===== src/rtl/as2650_extbus_if.sv =====
// Bridges the AS2650 core's single-request memory port onto a multiplexed
// external bus (AD/AH/ALE/RD_N/WR_N) with programmable wait states.
module as2650_extbus_if #(
  parameter int ADDR_W = 15,
  parameter int WAIT_W = 3
) (
  input  logic              wb_clk_i,
  input  logic              wb_rst_i,
  input  logic              cpu_req,
  input  logic              cpu_we,
  input  logic [ADDR_W-1:0] cpu_addr,
  input  logic [7:0]        cpu_wdata,
  output logic [7:0]        cpu_rdata,
  output logic              cpu_ready,
  input  logic [WAIT_W-1:0] wait_cfg,
  output logic              busy,
  input  logic [7:0]        pad_ad_in,
  output logic [7:0]        pad_ad_out,
  output logic [7:0]        pad_ad_oeb,
  output logic [ADDR_W-9:0] pad_ah_out,
  output logic              pad_ale,
  output logic              pad_rd_n,
  output logic              pad_wr_n
);

  typedef enum logic [2:0] {
    S_IDLE,
    S_ADDR,
    S_LATCH,
    S_ACCESS,
    S_END
  } state_t;

  state_t              state, state_nxt;
  logic [WAIT_W-1:0]   cnt, cnt_nxt;
  logic [ADDR_W-1:0]   addr_q;
  logic                we_q;
  logic [7:0]          wdata_q;
  logic [WAIT_W-1:0]   n_q;
  logic [7:0]          ad_out_nxt;
  logic [7:0]          oeb_nxt;
  logic [ADDR_W-9:0]   ah_nxt;

  assign busy = (state != S_IDLE);

  // Pad values are decoded from the next state so every pad output is a flop
  // that already shows the new phase in the first cycle of that phase.
  always_comb begin
    state_nxt  = state;
    cnt_nxt    = cnt;
    ad_out_nxt = pad_ad_out;
    oeb_nxt    = 8'hFF;
    ah_nxt     = pad_ah_out;

    unique case (state)
      S_IDLE:   if (cpu_req) state_nxt = S_ADDR;
      S_ADDR:   state_nxt = S_LATCH;
      S_LATCH: begin
        state_nxt = S_ACCESS;
        cnt_nxt   = n_q;
      end
      S_ACCESS: begin
        if (cnt == '0) state_nxt = S_END;
        else           cnt_nxt   = cnt - 1'b1;
      end
      S_END:    state_nxt = S_IDLE;
      default:  state_nxt = S_IDLE;
    endcase

    // ADDR is only reachable from IDLE, so the live core address is used there.
    unique case (state_nxt)
      S_ADDR: begin
        oeb_nxt    = 8'h00;
        ad_out_nxt = cpu_addr[7:0];
        ah_nxt     = cpu_addr[ADDR_W-1:8];
      end
      S_LATCH:  oeb_nxt = 8'h00;
      S_ACCESS, S_END: begin
        if (we_q) begin
          oeb_nxt    = 8'h00;
          ad_out_nxt = wdata_q;
        end
      end
      default: ;
    endcase
  end

  always_ff @(posedge wb_clk_i) begin
    if (wb_rst_i) begin
      state      <= S_IDLE;
      cnt        <= '0;
      addr_q     <= '0;
      we_q       <= 1'b0;
      wdata_q    <= '0;
      n_q        <= '0;
      pad_ad_out <= '0;
      pad_ad_oeb <= 8'hFF;
      pad_ah_out <= '0;
      pad_ale    <= 1'b0;
      pad_rd_n   <= 1'b1;
      pad_wr_n   <= 1'b1;
      cpu_rdata  <= '0;
      cpu_ready  <= 1'b0;
    end else begin
      state      <= state_nxt;
      cnt        <= cnt_nxt;
      if (state == S_IDLE && cpu_req) begin
        addr_q  <= cpu_addr;
        we_q    <= cpu_we;
        wdata_q <= cpu_wdata;
        n_q     <= wait_cfg;
      end
      pad_ad_out <= ad_out_nxt;
      pad_ad_oeb <= oeb_nxt;
      pad_ah_out <= ah_nxt;
      pad_ale    <= (state_nxt == S_ADDR);
      pad_rd_n   <= !(state_nxt == S_ACCESS && !we_q);
      pad_wr_n   <= !(state_nxt == S_ACCESS && we_q);
      cpu_ready  <= (state_nxt == S_END);
      // Read data is taken on the last strobe edge, while RD_N is still low.
      if (state == S_ACCESS && cnt == '0 && !we_q)
        cpu_rdata <= pad_ad_in;
    end
  end

endmodule

===== config.mk =====
export PLATFORM = asap7
export DESIGN_NAME = as2650_extbus_if
export DESIGN_NICKNAME = d
export VERILOG_FILES = /design/src/rtl/as2650_extbus_if.sv
export SDC_FILE = /design/constraint.sdc
export NUM_CORES = 1
export LEC_CHECK = 0
export BUFFER_PORTS_ARGS = -buffer_cell BUFx2_ASAP7_75t_R
export CAP_MARGIN = 40
export CORE_MARGIN = 1
export CORE_UTILIZATION = 51
export CORNER = TC
export DETAILED_ROUTE_END_ITERATION = 10
export GPL_TIMING_DRIVEN = 0
export MAX_ROUTING_LAYER = M5
export PLACE_DENSITY = 0.87
export SYNTH_ARGS = -nofsm -noshare
export SYNTH_HDL_FRONTEND = slang
export SYNTH_SLANG_ARGS = --single-unit

===== constraint.sdc =====
# times in ps, capacitances in fF
create_clock -name wb_clk_i -period 290 [get_ports wb_clk_i]
set_input_delay 58 -clock wb_clk_i [delete_from_list [all_inputs] [get_ports wb_clk_i]]
set_output_delay 58 -clock wb_clk_i [all_outputs]
set_load 2 [all_outputs]

===== asap7_excerpts/config.mk =====
# From asap7/config.mk (excerpt)
# The design's config.mk overrides what is set with ?=.
export DONT_USE_CELLS          = *x1p*_ASAP7* *xp*_ASAP7*
export DONT_USE_CELLS          += SDF* ICG*
export PLACE_DENSITY ?= 0.60
export MIN_ROUTING_LAYER       ?= M2
export MIN_CLK_ROUTING_LAYER   ?= M4
export MAX_ROUTING_LAYER       ?= M7

===== asap7_excerpts/tech.lef =====
# From asap7/lef/asap7_tech_1x_201209.lef (excerpt)
LAYER M1
  TYPE ROUTING ;
  DIRECTION VERTICAL ;
  PITCH 0.036 ;
  WIDTH 0.018 ;
END M1
LAYER M2
  TYPE ROUTING ;
  DIRECTION HORIZONTAL ;
  WIDTH 0.018 ;
  PITCH 0.045 0.036 ;
END M2
LAYER M3
  TYPE ROUTING ;
  DIRECTION VERTICAL ;
  PITCH 0.036 ;
  WIDTH 0.018 ;
END M3
LAYER M4
  TYPE ROUTING ;
  DIRECTION HORIZONTAL ;
  PITCH 0.048 ;
  WIDTH 0.024 ;
END M4
LAYER M5
  TYPE ROUTING ;
  DIRECTION VERTICAL ;
  PITCH 0.048 ;
  WIDTH 0.024 ;
END M5
LAYER M6
  TYPE ROUTING ;
  DIRECTION HORIZONTAL ;
  PITCH 0.064 ;
  WIDTH 0.032 ;
END M6
LAYER M7
  TYPE ROUTING ;
  DIRECTION VERTICAL ;
  PITCH 0.064 ;
  WIDTH 0.032 ;
  TYPE ROUTING ;
  DIRECTION VERTICAL ;
END M7
# From asap7/lef/asap7sc7p5t_28_R_1x_220121a.lef (excerpt)
SITE asap7sc7p5t
  CLASS CORE ;
  SIZE 0.054 BY 0.270 ;
END asap7sc7p5t

===== asap7_excerpts/setRC.tcl =====
# From asap7/setRC.tcl (excerpt)
# kohm/um and fF/um, for estimates until the routed wires are extracted.
set_layer_rc -layer M2 -resistance 4.62311E-02 -capacitance 1.84542E-01
set_layer_rc -layer M3 -resistance 3.63251E-02 -capacitance 1.53955E-01
set_layer_rc -layer M4 -resistance 2.03083E-02 -capacitance 1.89434E-01
set_layer_rc -layer M5 -resistance 1.93005E-02 -capacitance 1.71593E-01
set_layer_rc -layer M6 -resistance 1.18619E-02 -capacitance 1.76146E-01
set_layer_rc -layer M7 -resistance 1.25311E-02 -capacitance 1.47030E-01
set_wire_rc -signal -resistance 3.23151E-02 -capacitance 1.73323E-01
set_wire_rc -clock -resistance 5.13971E-02 -capacitance 1.44549E-01

===== asap7_excerpts/cells.lib =====
/* Excerpt of the cell library that the flow read, with its values unchanged. Cells: for some kinds
   of gate, the type with the most instances after synthesis of the first run. It also covers part
   of the worst setup path after layout of the first run. Some of that path's arcs have their delay
   table, with only the index points near the path's slews and loads. The other tables are samples,
   cut to their first index points. All files have the units and conditions of the first. Everything
   else is left out. */
/* asap7/lib/NLDM/asap7sc7p5t_INVBUF_RVT_TT_nldm_220122.lib.gz */
library (asap7sc7p5t_INVBUF_RVT_TT_nldm_211120) {
  delay_model : table_lookup;
  capacitive_load_unit (1,ff);
  leakage_power_unit : "1pW";
  time_unit : "1ps";
  voltage_unit : "1V";
  nom_temperature : 25;
  nom_voltage : 0.7;
  operating_conditions (PVT_0P7V_25C) {
    process : 1;
    temperature : 25;
    voltage : 0.7;
  }
  lu_table_template (delay_template_7x7_x1) {
    variable_1 : input_net_transition;
    variable_2 : total_output_net_capacitance;
  }
  cell (BUFx2_ASAP7_75t_R) {
    area : 0.0729;
    pin (Y) {
      direction : output;
      function : "A";
      max_capacitance : 92.16;
      timing () {
        related_pin : "A";
        timing_sense : positive_unate;
        timing_type : combinational;
        cell_fall (delay_template_7x7_x1) {
          index_1 ("10, 20, 40");
          index_2 ("1.44, 2.88, 5.76");
          values ( \
            "20.1543, 23.2247, 28.4881", \
            "23.8343, 26.8191, 32.0155", \
            "30.2713, 33.4216, 38.7057" \
          );
        }
      }
    }
    pin (A) {
      direction : input;
      capacitance : 0.534279;
    }
  }
  cell (BUFx6f_ASAP7_75t_R) {
    area : 0.1458;
    pin (Y) {
      direction : output;
      function : "A";
      max_capacitance : 184.32;
      timing () {
        related_pin : "A";
        timing_sense : positive_unate;
        timing_type : combinational;
        cell_rise (delay_template_7x7_x1) {
          index_1 ("20, 40");
          index_2 ("2.88, 5.76, 11.52");
          values ( \
            "19.7255, 22.1322, 26.3731", \
            "24.7103, 27.1907, 31.4782" \
          );
        }
      }
    }
    pin (A) {
      direction : input;
      capacitance : 1.20287;
    }
  }
  cell (INVx1_ASAP7_75t_R) {
    area : 0.04374;
    leakage_power () {
      value : 51.1588;
    }
    pin (Y) {
      direction : output;
      function : "!A";
      max_capacitance : 46.08;
      timing () {
        related_pin : "A";
        timing_sense : negative_unate;
        timing_type : combinational;
        cell_fall (delay_template_7x7_x1) {
          index_1 ("20, 40");
          index_2 ("0.72, 1.44");
          values ( \
            "10.1061, 13.3743", \
            "13.269, 17.8226" \
          );
        }
      }
    }
    pin (A) {
      direction : input;
      capacitance : 0.619928;
    }
  }
}
/* asap7/lib/NLDM/asap7sc7p5t_OA_RVT_TT_nldm_211120.lib.gz */
library (asap7sc7p5t_OA_RVT_TT_nldm_211120) {
  power_lut_template (power_template_7x7_x1) {
    variable_1 : input_transition_time;
    variable_2 : total_output_net_capacitance;
  }
  cell (OA211x2_ASAP7_75t_R) {
    area : 0.11664;
    leakage_power () {
      value : 158.446;
    }
    pin (Y) {
      direction : output;
      function : "(A1 * B * C) + (A2 * B * C)";
      max_capacitance : 92.16;
      internal_power () {
        related_pin : "C";
        when : "(!A1 * A2 * B)";
        rise_power (power_template_7x7_x1) {
          index_1 ("5, 10");
          index_2 ("1.44, 2.88");
          values ( \
            "0.182451, 0.188444", \
            "0.18054, 0.186668" \
          );
        }
      }
    }
    pin (A1) {
      direction : input;
      capacitance : 0.488092;
    }
    pin (A2) {
      direction : input;
      capacitance : 0.516908;
    }
    pin (B) {
      direction : input;
      capacitance : 0.393812;
    }
    pin (C) {
      direction : input;
      capacitance : 0.404454;
    }
  }
}
/* asap7/lib/NLDM/asap7sc7p5t_SEQ_RVT_TT_nldm_220123.lib */
library (asap7sc7p5t_SEQ_RVT_TT_nldm_220123) {
  lu_table_template (delay_template_7x7) {
    variable_1 : input_net_transition;
    variable_2 : total_output_net_capacitance;
  }
  power_lut_template (passive_power_template_7x1) {
    variable_1 : input_transition_time;
  }
  cell (DFFHQNx1_ASAP7_75t_R) {
    area : 0.2916;
    leakage_power () {
      value : 229.737;
    }
    pin (QN) {
      direction : output;
      function : "IQN";
      max_capacitance : 46.08;
      timing () {
        related_pin : "CLK";
        timing_sense : non_unate;
        timing_type : rising_edge;
        cell_rise (delay_template_7x7) {
          index_1 ("20, 40");
          index_2 ("0.72, 1.44, 2.88");
          values ( \
            "51.8696, 56.7494, 64.6866", \
            "57.2704, 62.1524, 70.0953" \
          );
        }
      }
    }
    pin (CLK) {
      direction : input;
      capacitance : 0.474736;
      internal_power () {
        when : "(!D * !QN)";
        fall_power (passive_power_template_7x1) {
          index_1 ("5, 10, 20");
          values ( \
            "0.573837, 0.570405, 0.564506" \
          );
        }
      }
    }
    pin (D) {
      direction : input;
      capacitance : 0.558822;
    }
    ff (IQN,IQNN) {
      clocked_on : "CLK";
      next_state : "!D";
    }
  }
}
/* asap7/lib/NLDM/asap7sc7p5t_SIMPLE_RVT_TT_nldm_211120.lib.gz */
library (asap7sc7p5t_SIMPLE_RVT_TT_nldm_211120) {
  lu_table_template (delay_template_7x7_x1) {
    variable_1 : input_net_transition;
    variable_2 : total_output_net_capacitance;
  }
  cell (AND3x1_ASAP7_75t_R) {
    area : 0.08748;
    pin (Y) {
      direction : output;
      function : "(A * B * C)";
      max_capacitance : 46.08;
      timing () {
        related_pin : "C";
        timing_sense : positive_unate;
        timing_type : combinational;
        cell_rise (delay_template_7x7_x1) {
          index_1 ("10, 20");
          index_2 ("1.44, 2.88");
          values ( \
            "28.0267, 34.4878", \
            "29.7683, 36.2138" \
          );
        }
      }
    }
    pin (A) {
      direction : input;
      capacitance : 0.589755;
    }
    pin (B) {
      direction : input;
      capacitance : 0.553015;
    }
    pin (C) {
      direction : input;
      capacitance : 0.55229;
    }
  }
}

## The excerpt's cells in the synthesized netlist of the first run

Cells by type:

| cell type | number | area of all instances (sq um) |
|---|---|---|
| DFFHQNx1 | 45 | 13.122 |
| OA211x2 | 36 | 4.199 |
| INVx1 | 33 | 1.443 |
| BUFx2 | 16 | 1.166 |
| BUFx6f | 4 | 0.583 |
| AND3x1 | 3 | 0.262 |
| other types (16) | 79 | 8.369 |
| all cells | 216 | 29.145 |

## Slew, load and delay along the final worst setup path of the first run

Extracted parasitics: loads include the wires, and delays are computed at the effective capacitance, not at the whole load.

| launch | value |
|---|---|
| path type | register to output |
| clock arrival at the launching flip-flop | 54.7 ps |

Arcs:

| cell type | pins | transitions | input wire delay (ps) | input slew (ps) | output load (fF) | arc delay (ps) | arrival at the output (ps) |
|---|---|---|---|---|---|---|---|
| DFFHQNx1 | CLK to QN | rise to rise | 0.0 | 38.9 | 1.31 | 60.9 | 115.6 |
| BUFx6f | A to Y | rise to rise | 0.1 | 23.4 | 8.49 | 24.4 | 140.1 |
| AND3x1 | C to Y | rise to rise | 1.3 | 18.4 | 2.00 | 31.9 | 173.3 |
| INVx1 | A to Y | rise to fall | 0.1 | 24.5 | 0.83 | 11.3 | 184.8 |
| BUFx2 | A to Y | fall to fall | 0.1 | 11.9 | 2.16 | 22.3 | 207.2 |

| end of the path | value |
|---|---|
| data arrival time | 207.4 ps |
| data required time | 232.0 ps |
| setup slack | 24.6 ps |

==> impl_results.html, run 1 <==
<table>
<tr><th>Metric</th><th>Value</th></tr>
<tr><th colspan="2">Run status</th></tr>
<tr><td>Run status</td><td>finished clean</td></tr>
<tr><th colspan="2">Worst setup path</th></tr>
<tr><td>Arrival time worst endpoint</td><td>207 ps</td></tr>
<tr><td>Worst flop-to-flop path endpoint</td><td>pad_ad_out[6]</td></tr>
<tr><td>Highest fanout seen on the critical path</td><td>10</td></tr>
<tr><td>Crit path capture type</td><td>output pin</td></tr>
<tr><td>Family of cells with the greatest summed delay on the critical path</td><td>flip-flops</td></tr>
<tr><td>Required time worst endpoint</td><td>232 ps</td></tr>
<tr><td>Count of buffer and inverter cells on the critical path</td><td>3</td></tr>
<tr><td>Startpoint of the worst register-to-register path</td><td>state[1]</td></tr>
<tr><td>Kind of critical path</td><td>flip-flop to output pin</td></tr>
<tr><td>Cells along the critical path</td><td>BUFx6f &gt; AND3x1 &gt; INVx1 &gt; BUFx2</td></tr>
<tr><td>Critical path's largest stage delay</td><td>61 ps</td></tr>
<tr><td>Slowest CP cell</td><td>DFFHQNx1_ASAP7_75t_R</td></tr>
<tr><td>Crit start category</td><td>flip-flop</td></tr>
<tr><td>Worst R2R Setup Slack</td><td>57 ps</td></tr>
<tr><td>Start point of the critical path</td><td>cpu_ready</td></tr>
<tr><td>Number of cells on the worst reg-to-reg path</td><td>5</td></tr>
<tr><th colspan="2">Worst hold path</th></tr>
<tr><td>Worst Hold Endpoint</td><td>pad_ad_out[0]</td></tr>
<tr><td>Type of the tightest min-delay check</td><td>input pin to flip-flop</td></tr>
<tr><td>Worst Hold Launch</td><td>wb_rst_i</td></tr>
<tr><td>Worst Hold Depth</td><td>2</td></tr>
<tr><th colspan="2">Routing</th></tr>
<tr><td>Routed vias</td><td>2,146</td></tr>
<tr><td>DR vias/cell</td><td>6.149</td></tr>
<tr><td>M3 wire len</td><td>259 um</td></tr>
<tr><td>Router iterations before antenna repair</td><td>4</td></tr>
<tr><td>Post-route ant nets</td><td>0</td></tr>
<tr><td>Routed wire length</td><td>566 um</td></tr>
<tr><td>Routed M2 length</td><td>214 um</td></tr>
<tr><td>Uppermost layer routed</td><td>M5</td></tr>
<tr><td>Average wire length per cell after detail routing</td><td>1.622 um</td></tr>
<tr><td>M4 Routed Length</td><td>51 um</td></tr>
<tr><td>Initial DRC Count</td><td>53</td></tr>
<tr><td>Post-route DRC violation count</td><td>0</td></tr>
<tr><th colspan="2">Die</th></tr>
<tr><td>Area of the core</td><td>54.72 um2</td></tr>
<tr><td>Initial standard-cell utilization of the core</td><td>0.5326</td></tr>
<tr><td>Top-level port count</td><td>74</td></tr>
<tr><td>Chip Height</td><td>9.559 um</td></tr>
<tr><td>Total Die Area</td><td>91.37 um2</td></tr>
<tr><td>Count of standard-cell rows</td><td>27</td></tr>
<tr><td>Horizontal die dimension</td><td>9.559 um</td></tr>
<tr><th colspan="2">STA</th></tr>
<tr><td>Unrepaired setup endpoints after global routing</td><td>no</td></tr>
<tr><td>Total Neg Setup Slack</td><td>0 ps</td></tr>
<tr><td>Final critical-path required period</td><td>265.4 ps</td></tr>
<tr><td>Clock tree skew after final layout</td><td>4.789 ps</td></tr>
<tr><td>Highest clock rate</td><td>3768 MHz</td></tr>
<tr><td>Final setup vio count</td><td>0</td></tr>
<tr><td>Headroom to the max-slew limit</td><td>0.7547</td></tr>
<tr><td>Ratio of final minimum period to clock period</td><td>0.9150</td></tr>
<tr><td>Number of failing hold endpoints at the final stage</td><td>0</td></tr>
<tr><td>Final number of max-transition violations</td><td>0</td></tr>
<tr><td>Slew @ Worst Pin</td><td>78.49 ps</td></tr>
<tr><th colspan="2">Cells and area</th></tr>
<tr><td>Area growth syn-to-layout</td><td>26.57%</td></tr>
<tr><td>Post-route core utilization</td><td>0.6741</td></tr>
<tr><td>N_diodes</td><td>0</td></tr>
<tr><td>Ratio of cells with drive above 1 in the final layout</td><td>0.5322</td></tr>
<tr><td>Net total in the final layout</td><td>333</td></tr>
<tr><th colspan="2">Run</th></tr>
<tr><td>Number of max-capacitance violations reported</td><td>0</td></tr>
<tr><th colspan="2">CTS</th></tr>
<tr><td>Number of hold-repair buffers added at the cts stage</td><td>0</td></tr>
<tr><td>Clock transition at the registers of the reported paths</td><td>39 ps</td></tr>
<tr><td>Depth of the CTS H-tree</td><td>2</td></tr>
<tr><td>TritonCTS clock tree</td><td>built</td></tr>
<tr><td>Number of buffers created by CTS</td><td>5</td></tr>
<tr><td>Clock latency on the worst-skew pair</td><td>55 ps</td></tr>
<tr><td>Master cell of the clock root buffer</td><td>BUFx2_ASAP7_75t_R</td></tr>
<tr><td>Count of buffers added by post-CTS timing repair for setup</td><td>0</td></tr>
<tr><td>Maximum clock insertion buffer count</td><td>2</td></tr>
<tr><td>Number of gates resized after cts</td><td>0</td></tr>
<tr><td>Clock sink total</td><td>45</td></tr>
<tr><th colspan="2">Global routing</th></tr>
<tr><td>Number of global-route vias before repair</td><td>2,133</td></tr>
<tr><td>Global-route wire length before repair</td><td>933 um</td></tr>
<tr><td>Total Routing Usage GR</td><td>0.1056</td></tr>
<tr><td>Largest net degree at the start of global routing</td><td>14</td></tr>
<tr><td>Remaining global-route overflow</td><td>0</td></tr>
<tr><th colspan="2">Synthesis</th></tr>
<tr><td>Top post-synthesis cells by area</td><td>DFFHQNx1_ASAP7_75t_R (45%), OA211x2_ASAP7_75t_R (14%), INVx1_ASAP7_75t_R (5.0%)</td></tr>
<tr><td>Count of yosys warnings during synthesis</td><td>1</td></tr>
<tr><td>Number of cells produced by synthesis</td><td>216</td></tr>
<tr><td>Cell taking the most area after synthesis</td><td>DFFHQNx1_ASAP7_75t_R</td></tr>
<tr><td>Average size of a mapped cell</td><td>0.1349 um2</td></tr>
<tr><td>Sequential area share after synthesis</td><td>0.4502</td></tr>
<tr><td>Synth cell types</td><td>22</td></tr>
<tr><td>Synthesized netlist net count</td><td>254</td></tr>
<tr><td>Post-synth design cell area</td><td>29.15 um2</td></tr>
<tr><td>Flip-flop and latch count after synthesis</td><td>45</td></tr>
<tr><td>Area fraction of the dominant cell type after synthesis</td><td>0.4502</td></tr>
<tr><th colspan="2">Placed design</th></tr>
<tr><td>Dpl hpwl</td><td>444.7 um</td></tr>
<tr><td>Weighted congestion reported at the end of routability-driven placement</td><td>0.5611</td></tr>
<tr><td>Number of I/O port buffers</td><td>72</td></tr>
<tr><th colspan="2">Pwr</th></tr>
<tr><td>Tot Pwr</td><td>0.0004715 W</td></tr>
<tr><td>Largest voltage drop on the vdd net</td><td>3.334 mV</td></tr>
<tr><td>Power density cells</td><td>12,780 nW/um2</td></tr>
<tr><td>Static Leakage</td><td>32.45 nW</td></tr>
</table>
-- layout make-up --
cell class | instances | area (um2)
buffer | 21 | 1.866
clock buffer | 7 | 0.9185
fill | 284 | 17.83
inverter | 35 | 1.560
multi-input combinational | 115 | 12.60
sequential | 45 | 13.12
tap | 54 | 1.575
timing repair buffer | 72 | 5.249
-- synthesized netlist by cell type, drive strengths merged --
| cell | number |
|---|---|
| AND2 | 4 |
| AND3 | 3 |
| AND4 | 1 |
| AND5 | 1 |
| AO21 | 14 |
| AOI21 | 5 |
| AOI211 | 8 |
| BUF | 21 |
| DFFHQN | 45 |
| INV | 35 |
| NAND2 | 15 |
| NOR2 | 2 |
| OA21 | 2 |
| OA211 | 36 |
| OAI21 | 9 |
| OR2 | 9 |
| OR3 | 6 |
-- state kept, by name (all words and copies together), names as in the netlist --
register	cells
cpu_ready	1
pad_wr_n	1
cnt	3
wdata_q	8
we_q	1
pad_ale	1
pad_ad_oeb	1
n_q	3
pad_ah_out	7
pad_ad_out	8
state	2
pad_rd_n	1
cpu_rdata	8
-- routing by layer --
layer  track usage  vias up
M7               -        -
M6               -        0
M5         0.04271        0
M4         0.03353       45
M3          0.1527      130
M2          0.1694     1091
M1               -      880
-- layout by cell type, fill, tap and decap left out, types with 5 or more instances in the layout --
| cell type | instances |
|---|---|
| AO21x1_ASAP7_75t_R | 14 |
| AOI211x1_ASAP7_75t_R | 8 |
| AOI21x1_ASAP7_75t_R | 5 |
| BUFx2_ASAP7_75t_R | 93 |
| DFFHQNx1_ASAP7_75t_R | 45 |
| INVx1_ASAP7_75t_R | 33 |
| NAND2x1_ASAP7_75t_R | 14 |
| OA211x2_ASAP7_75t_R | 36 |
| OAI21x1_ASAP7_75t_R | 9 |
| OR2x2_ASAP7_75t_R | 9 |
| OR3x1_ASAP7_75t_R | 6 |
-- through the flow --
step	area [um2]	hold WS, ps	worst slack, ps	cells
floorplan	29.15	56.38	78.57	216
global placement	35.97	58.13	66.04	342
detailed placement	35.97	57.76	63.93	342
CTS	36.89	15.55	23.63	349
global route	36.89	14.09	15.22	349
finish	36.89	15.78	24.64	349
-- power by group --
group	switching, W	internal, W	total (W)	leakage (nW)
combinational	0.0000641	0.0000680	0.000132	21.2
sequential	0.0000120	0.000212	0.000223	10.1
clock	0.0000580	0.0000580	0.000116	1.19
total	0.000134	0.000337	0.000472	32.5
-- worst max path at each step --
| stage | endpoint | slack (ps) | cells past startpoint |
|---|---|---|---|
| after floorplan | cpu_rdata[0] | 79 | 4 |
| after global placement | pad_ad_out[1] | 66 | 5 |
| after detailed placement | pad_ad_out[0] | 64 | 5 |
| after CTS | busy | 24 | 4 |
| after global routing | busy | 15 | 4 |
| final | busy | 25 | 4 |
-- cell families (layout without fill, tap and decap cells) --
logic type | count (synthesis) | in the layout | synth area share
AND/OR/NAND/NOR | 41 | 41 | 0.1351
AO/OA/AOI/OAI | 74 | 74 | 0.2971
buffers and inverters | 56 | 135 | 0.1176
flip-flops | 45 | 45 | 0.4502
No activity file was read; power rests on OpenSTA's default activity.
==> run 2: changes to the inputs <==
- CORE_ASPECT_RATIO: not set -> 0.6
==> impl_results.html, run 2 (synthesized netlist as in run 1, its figures left out) <==
<table>
<tr><th>Metric</th><th>Value</th></tr>
<tr><th colspan="2">Run status</th></tr>
<tr><td>Run status</td><td>finished clean</td></tr>
<tr><th colspan="2">Die</th></tr>
<tr><td>Horizontal die dimension</td><td>11.76 um</td></tr>
<tr><td>Top-level port count</td><td>74</td></tr>
<tr><td>Count of standard-cell rows</td><td>21</td></tr>
<tr><td>Total Die Area</td><td>92.37 um2</td></tr>
<tr><td>Initial standard-cell utilization of the core</td><td>0.5288</td></tr>
<tr><td>Chip Height</td><td>7.855 um</td></tr>
<tr><td>Area of the core</td><td>55.11 um2</td></tr>
<tr><th colspan="2">Worst setup path</th></tr>
<tr><td>Required time worst endpoint</td><td>232 ps</td></tr>
<tr><td>Crit path capture type</td><td>output pin</td></tr>
<tr><td>Crit start category</td><td>flip-flop</td></tr>
<tr><td>Kind of critical path</td><td>flip-flop to output pin</td></tr>
<tr><td>Family of cells with the greatest summed delay on the critical path</td><td>flip-flops</td></tr>
<tr><td>Slowest CP cell</td><td>DFFHQNx1_ASAP7_75t_R</td></tr>
<tr><td>Worst flop-to-flop path endpoint</td><td>pad_ad_out[5]</td></tr>
<tr><td>Worst R2R Setup Slack</td><td>55 ps</td></tr>
<tr><td>Critical path's largest stage delay</td><td>62 ps</td></tr>
<tr><td>Number of cells on the worst reg-to-reg path</td><td>5</td></tr>
<tr><td>Count of buffer and inverter cells on the critical path</td><td>3</td></tr>
<tr><td>Startpoint of the worst register-to-register path</td><td>state[1]</td></tr>
<tr><td>Cells along the critical path</td><td>BUFx6f &gt; AND3x1 &gt; INVx1 &gt; BUFx2</td></tr>
<tr><td>Arrival time worst endpoint</td><td>209 ps</td></tr>
<tr><td>Highest fanout seen on the critical path</td><td>10</td></tr>
<tr><th colspan="2">Placed design</th></tr>
<tr><td>Weighted congestion reported at the end of routability-driven placement</td><td>0.5832</td></tr>
<tr><td>Number of I/O port buffers</td><td>72</td></tr>
<tr><td>Dpl hpwl</td><td>467.5 um</td></tr>
<tr><td>Worst setup timing slack at the placement stage</td><td>64.25 ps</td></tr>
<tr><th colspan="2">Pwr</th></tr>
<tr><td>Largest voltage drop on the vdd net</td><td>4.933 mV</td></tr>
<tr><td>Power density cells</td><td>12,560 nW/um2</td></tr>
<tr><td>Static Leakage</td><td>32.16 nW</td></tr>
<tr><td>Tot Pwr</td><td>0.0004571 W</td></tr>
<tr><th colspan="2">CTS</th></tr>
<tr><td>Number of gates resized after cts</td><td>0</td></tr>
<tr><td>Maximum clock insertion buffer count</td><td>2</td></tr>
<tr><td>Depth of the CTS H-tree</td><td>2</td></tr>
<tr><td>Clock sink total</td><td>45</td></tr>
<tr><td>Master cell of the clock root buffer</td><td>BUFx2_ASAP7_75t_R</td></tr>
<tr><td>Number of buffers created by CTS</td><td>5</td></tr>
<tr><td>TritonCTS clock tree</td><td>built</td></tr>
<tr><td>Number of hold-repair buffers added at the cts stage</td><td>0</td></tr>
<tr><td>Clock transition at the registers of the reported paths</td><td>45 ps</td></tr>
<tr><td>Count of buffers added by post-CTS timing repair for setup</td><td>0</td></tr>
<tr><td>Clock latency on the worst-skew pair</td><td>57 ps</td></tr>
<tr><th colspan="2">Cells and area</th></tr>
<tr><td>Number of fillers in the final layout</td><td>308</td></tr>
<tr><td>Registers with the most flip-flops</td><td>cpu_rdata (8), pad_ad_out (8), wdata_q (8)</td></tr>
<tr><td>Ratio of cells with drive above 1 in the final layout</td><td>0.5338</td></tr>
<tr><td>Area growth syn-to-layout</td><td>24.86%</td></tr>
<tr><td>Most used cells in the layout excluding fill and tap cells</td><td>BUFx2_ASAP7_75t_R (93), DFFHQNx1_ASAP7_75t_R (45), OA211x2_ASAP7_75t_R (36)</td></tr>
<tr><td>Most frequent standard cell in the layout excluding fill and tap cells</td><td>BUFx2_ASAP7_75t_R</td></tr>
<tr><td>Net total in the final layout</td><td>333</td></tr>
<tr><td>N_diodes</td><td>0</td></tr>
<tr><th colspan="2">STA</th></tr>
<tr><td>Slew @ Worst Pin</td><td>80.83 ps</td></tr>
<tr><td>Number of failing hold endpoints at the final stage</td><td>0</td></tr>
<tr><td>Clock tree skew after final layout</td><td>5.559 ps</td></tr>
<tr><td>Final number of max-transition violations</td><td>0</td></tr>
<tr><td>Highest clock rate</td><td>3751 MHz</td></tr>
<tr><td>Unrepaired setup endpoints after global routing</td><td>no</td></tr>
<tr><td>Headroom to the max-slew limit</td><td>0.7474</td></tr>
<tr><td>Final setup vio count</td><td>0</td></tr>
<tr><td>Ratio of final minimum period to clock period</td><td>0.9193</td></tr>
<tr><td>Post-route setup slack</td><td>23.39 ps</td></tr>
<tr><td>Final critical-path required period</td><td>266.6 ps</td></tr>
<tr><td>Total Neg Setup Slack</td><td>0 ps</td></tr>
<tr><th colspan="2">Global routing</th></tr>
<tr><td>Largest net degree at the start of global routing</td><td>16</td></tr>
<tr><td>Total Routing Usage GR</td><td>0.1076</td></tr>
<tr><td>Global-route wire length before repair</td><td>965 um</td></tr>
<tr><td>Remaining global-route overflow</td><td>0</td></tr>
<tr><td>Number of global-route vias before repair</td><td>2,152</td></tr>
<tr><th colspan="2">Routing</th></tr>
<tr><td>Post-route ant nets</td><td>0</td></tr>
<tr><td>Average wire length per cell after detail routing</td><td>1.763 um</td></tr>
<tr><td>M3 wire len</td><td>236 um</td></tr>
<tr><td>DR vias/cell</td><td>6.462</td></tr>
<tr><td>Router iterations before antenna repair</td><td>3</td></tr>
<tr><td>Post-route DRC violation count</td><td>0</td></tr>
<tr><td>Routed wire length</td><td>596 um</td></tr>
<tr><td>M4 Routed Length</td><td>68 um</td></tr>
<tr><td>Routed M2 length</td><td>252 um</td></tr>
<tr><td>Initial DRC Count</td><td>30</td></tr>
<tr><td>Routed vias</td><td>2,184</td></tr>
<tr><th colspan="2">Worst hold path</th></tr>
<tr><td>Type of the tightest min-delay check</td><td>input pin to flip-flop</td></tr>
<tr><td>Worst Hold Endpoint</td><td>pad_ad_out[1]</td></tr>
<tr><td>Worst Hold Depth</td><td>2</td></tr>
<tr><td>Worst Hold Launch</td><td>wb_rst_i</td></tr>
<tr><th colspan="2">Run</th></tr>
<tr><td>Number of max-capacitance violations reported</td><td>0</td></tr>
</table>
## run 2: cell count changes in the layout (fill, tap and decap cells not counted), sizes merged
cell / change
INV: +2
BUF: -1
## run 2: metrics by stage
step	cells	area [um2]	hold slack, ps	utilization
after floorplan	216	29.15	56.38	-
after global placement	330	35.62	58.15	0.6463
after detailed placement	330	35.62	58.76	0.6463
after CTS	338	36.39	11.66	0.6603
after global routing	338	36.39	10.20	0.6603
final	338	36.39	12.49	0.6603
## run 2: area by class of cell
| class | instances | area [um2] | share of cell area |
|---|---|---|---|
| Inverter | 35 | 1.560 | 0.04287 |
| Multi-Input combinational cell | 115 | 12.60 | 0.3462 |
| Clock buffer | 6 | 0.5686 | 0.01562 |
| Timing Repair Buffer | 72 | 5.249 | 0.1442 |
| Sequential cell | 45 | 13.12 | 0.3606 |
| Clock inverter | 2 | 0.2041 | 0.005609 |
| Buffer | 21 | 1.866 | 0.05128 |
| Tap cell | 42 | 1.225 | 0.03365 |
## run 2: worst max-delay path by stage
| stage | startpoint | endpoint | slack (ps) | cells past startpoint |
|---|---|---|---|---|
| final | cpu_ready | busy | 23 | 4 |
| after global routing | cpu_ready | busy | 14 | 4 |
| after CTS | cpu_ready | busy | 22 | 4 |
| after detailed placement | state[1] | cpu_rdata[7] | 64 | 4 |
| after global placement | state[1] | cpu_rdata[4] | 64 | 4 |
| after floorplan | state[1] | cpu_rdata[0] | 79 | 4 |
## run 2: layer usage
| metal | up-vias | part of all wire | GRT usage |
|---|---|---|---|
| M4 | 43 | 0.11 | 0.04510 |
| M3 | 143 | 0.40 | 0.1400 |
| M5 | 0 | 0.064 | 0.03636 |
| M6 | 0 | 0 | - |
| M7 | - | 0 | - |
| M2 | 1117 | 0.42 | 0.1872 |
| M1 | 881 | - | - |
## run 2: power breakdown
group	leakage [nW]	switching (W)	internal [W]	total (W)
clock	0.904	0.0000640	0.0000367	0.000101
sequential	10.1	0.0000123	0.000211	0.000224
combinational	21.2	0.0000647	0.0000680	0.000133
## run 2: worst reg2reg max path, delay by kind of cell, from the launching register on
family / cells / stage delay (ps)
simple gates: 1 / 21
flops: 1 / 73
buf+inv: 2 / 70
compound gates: 2 / 56
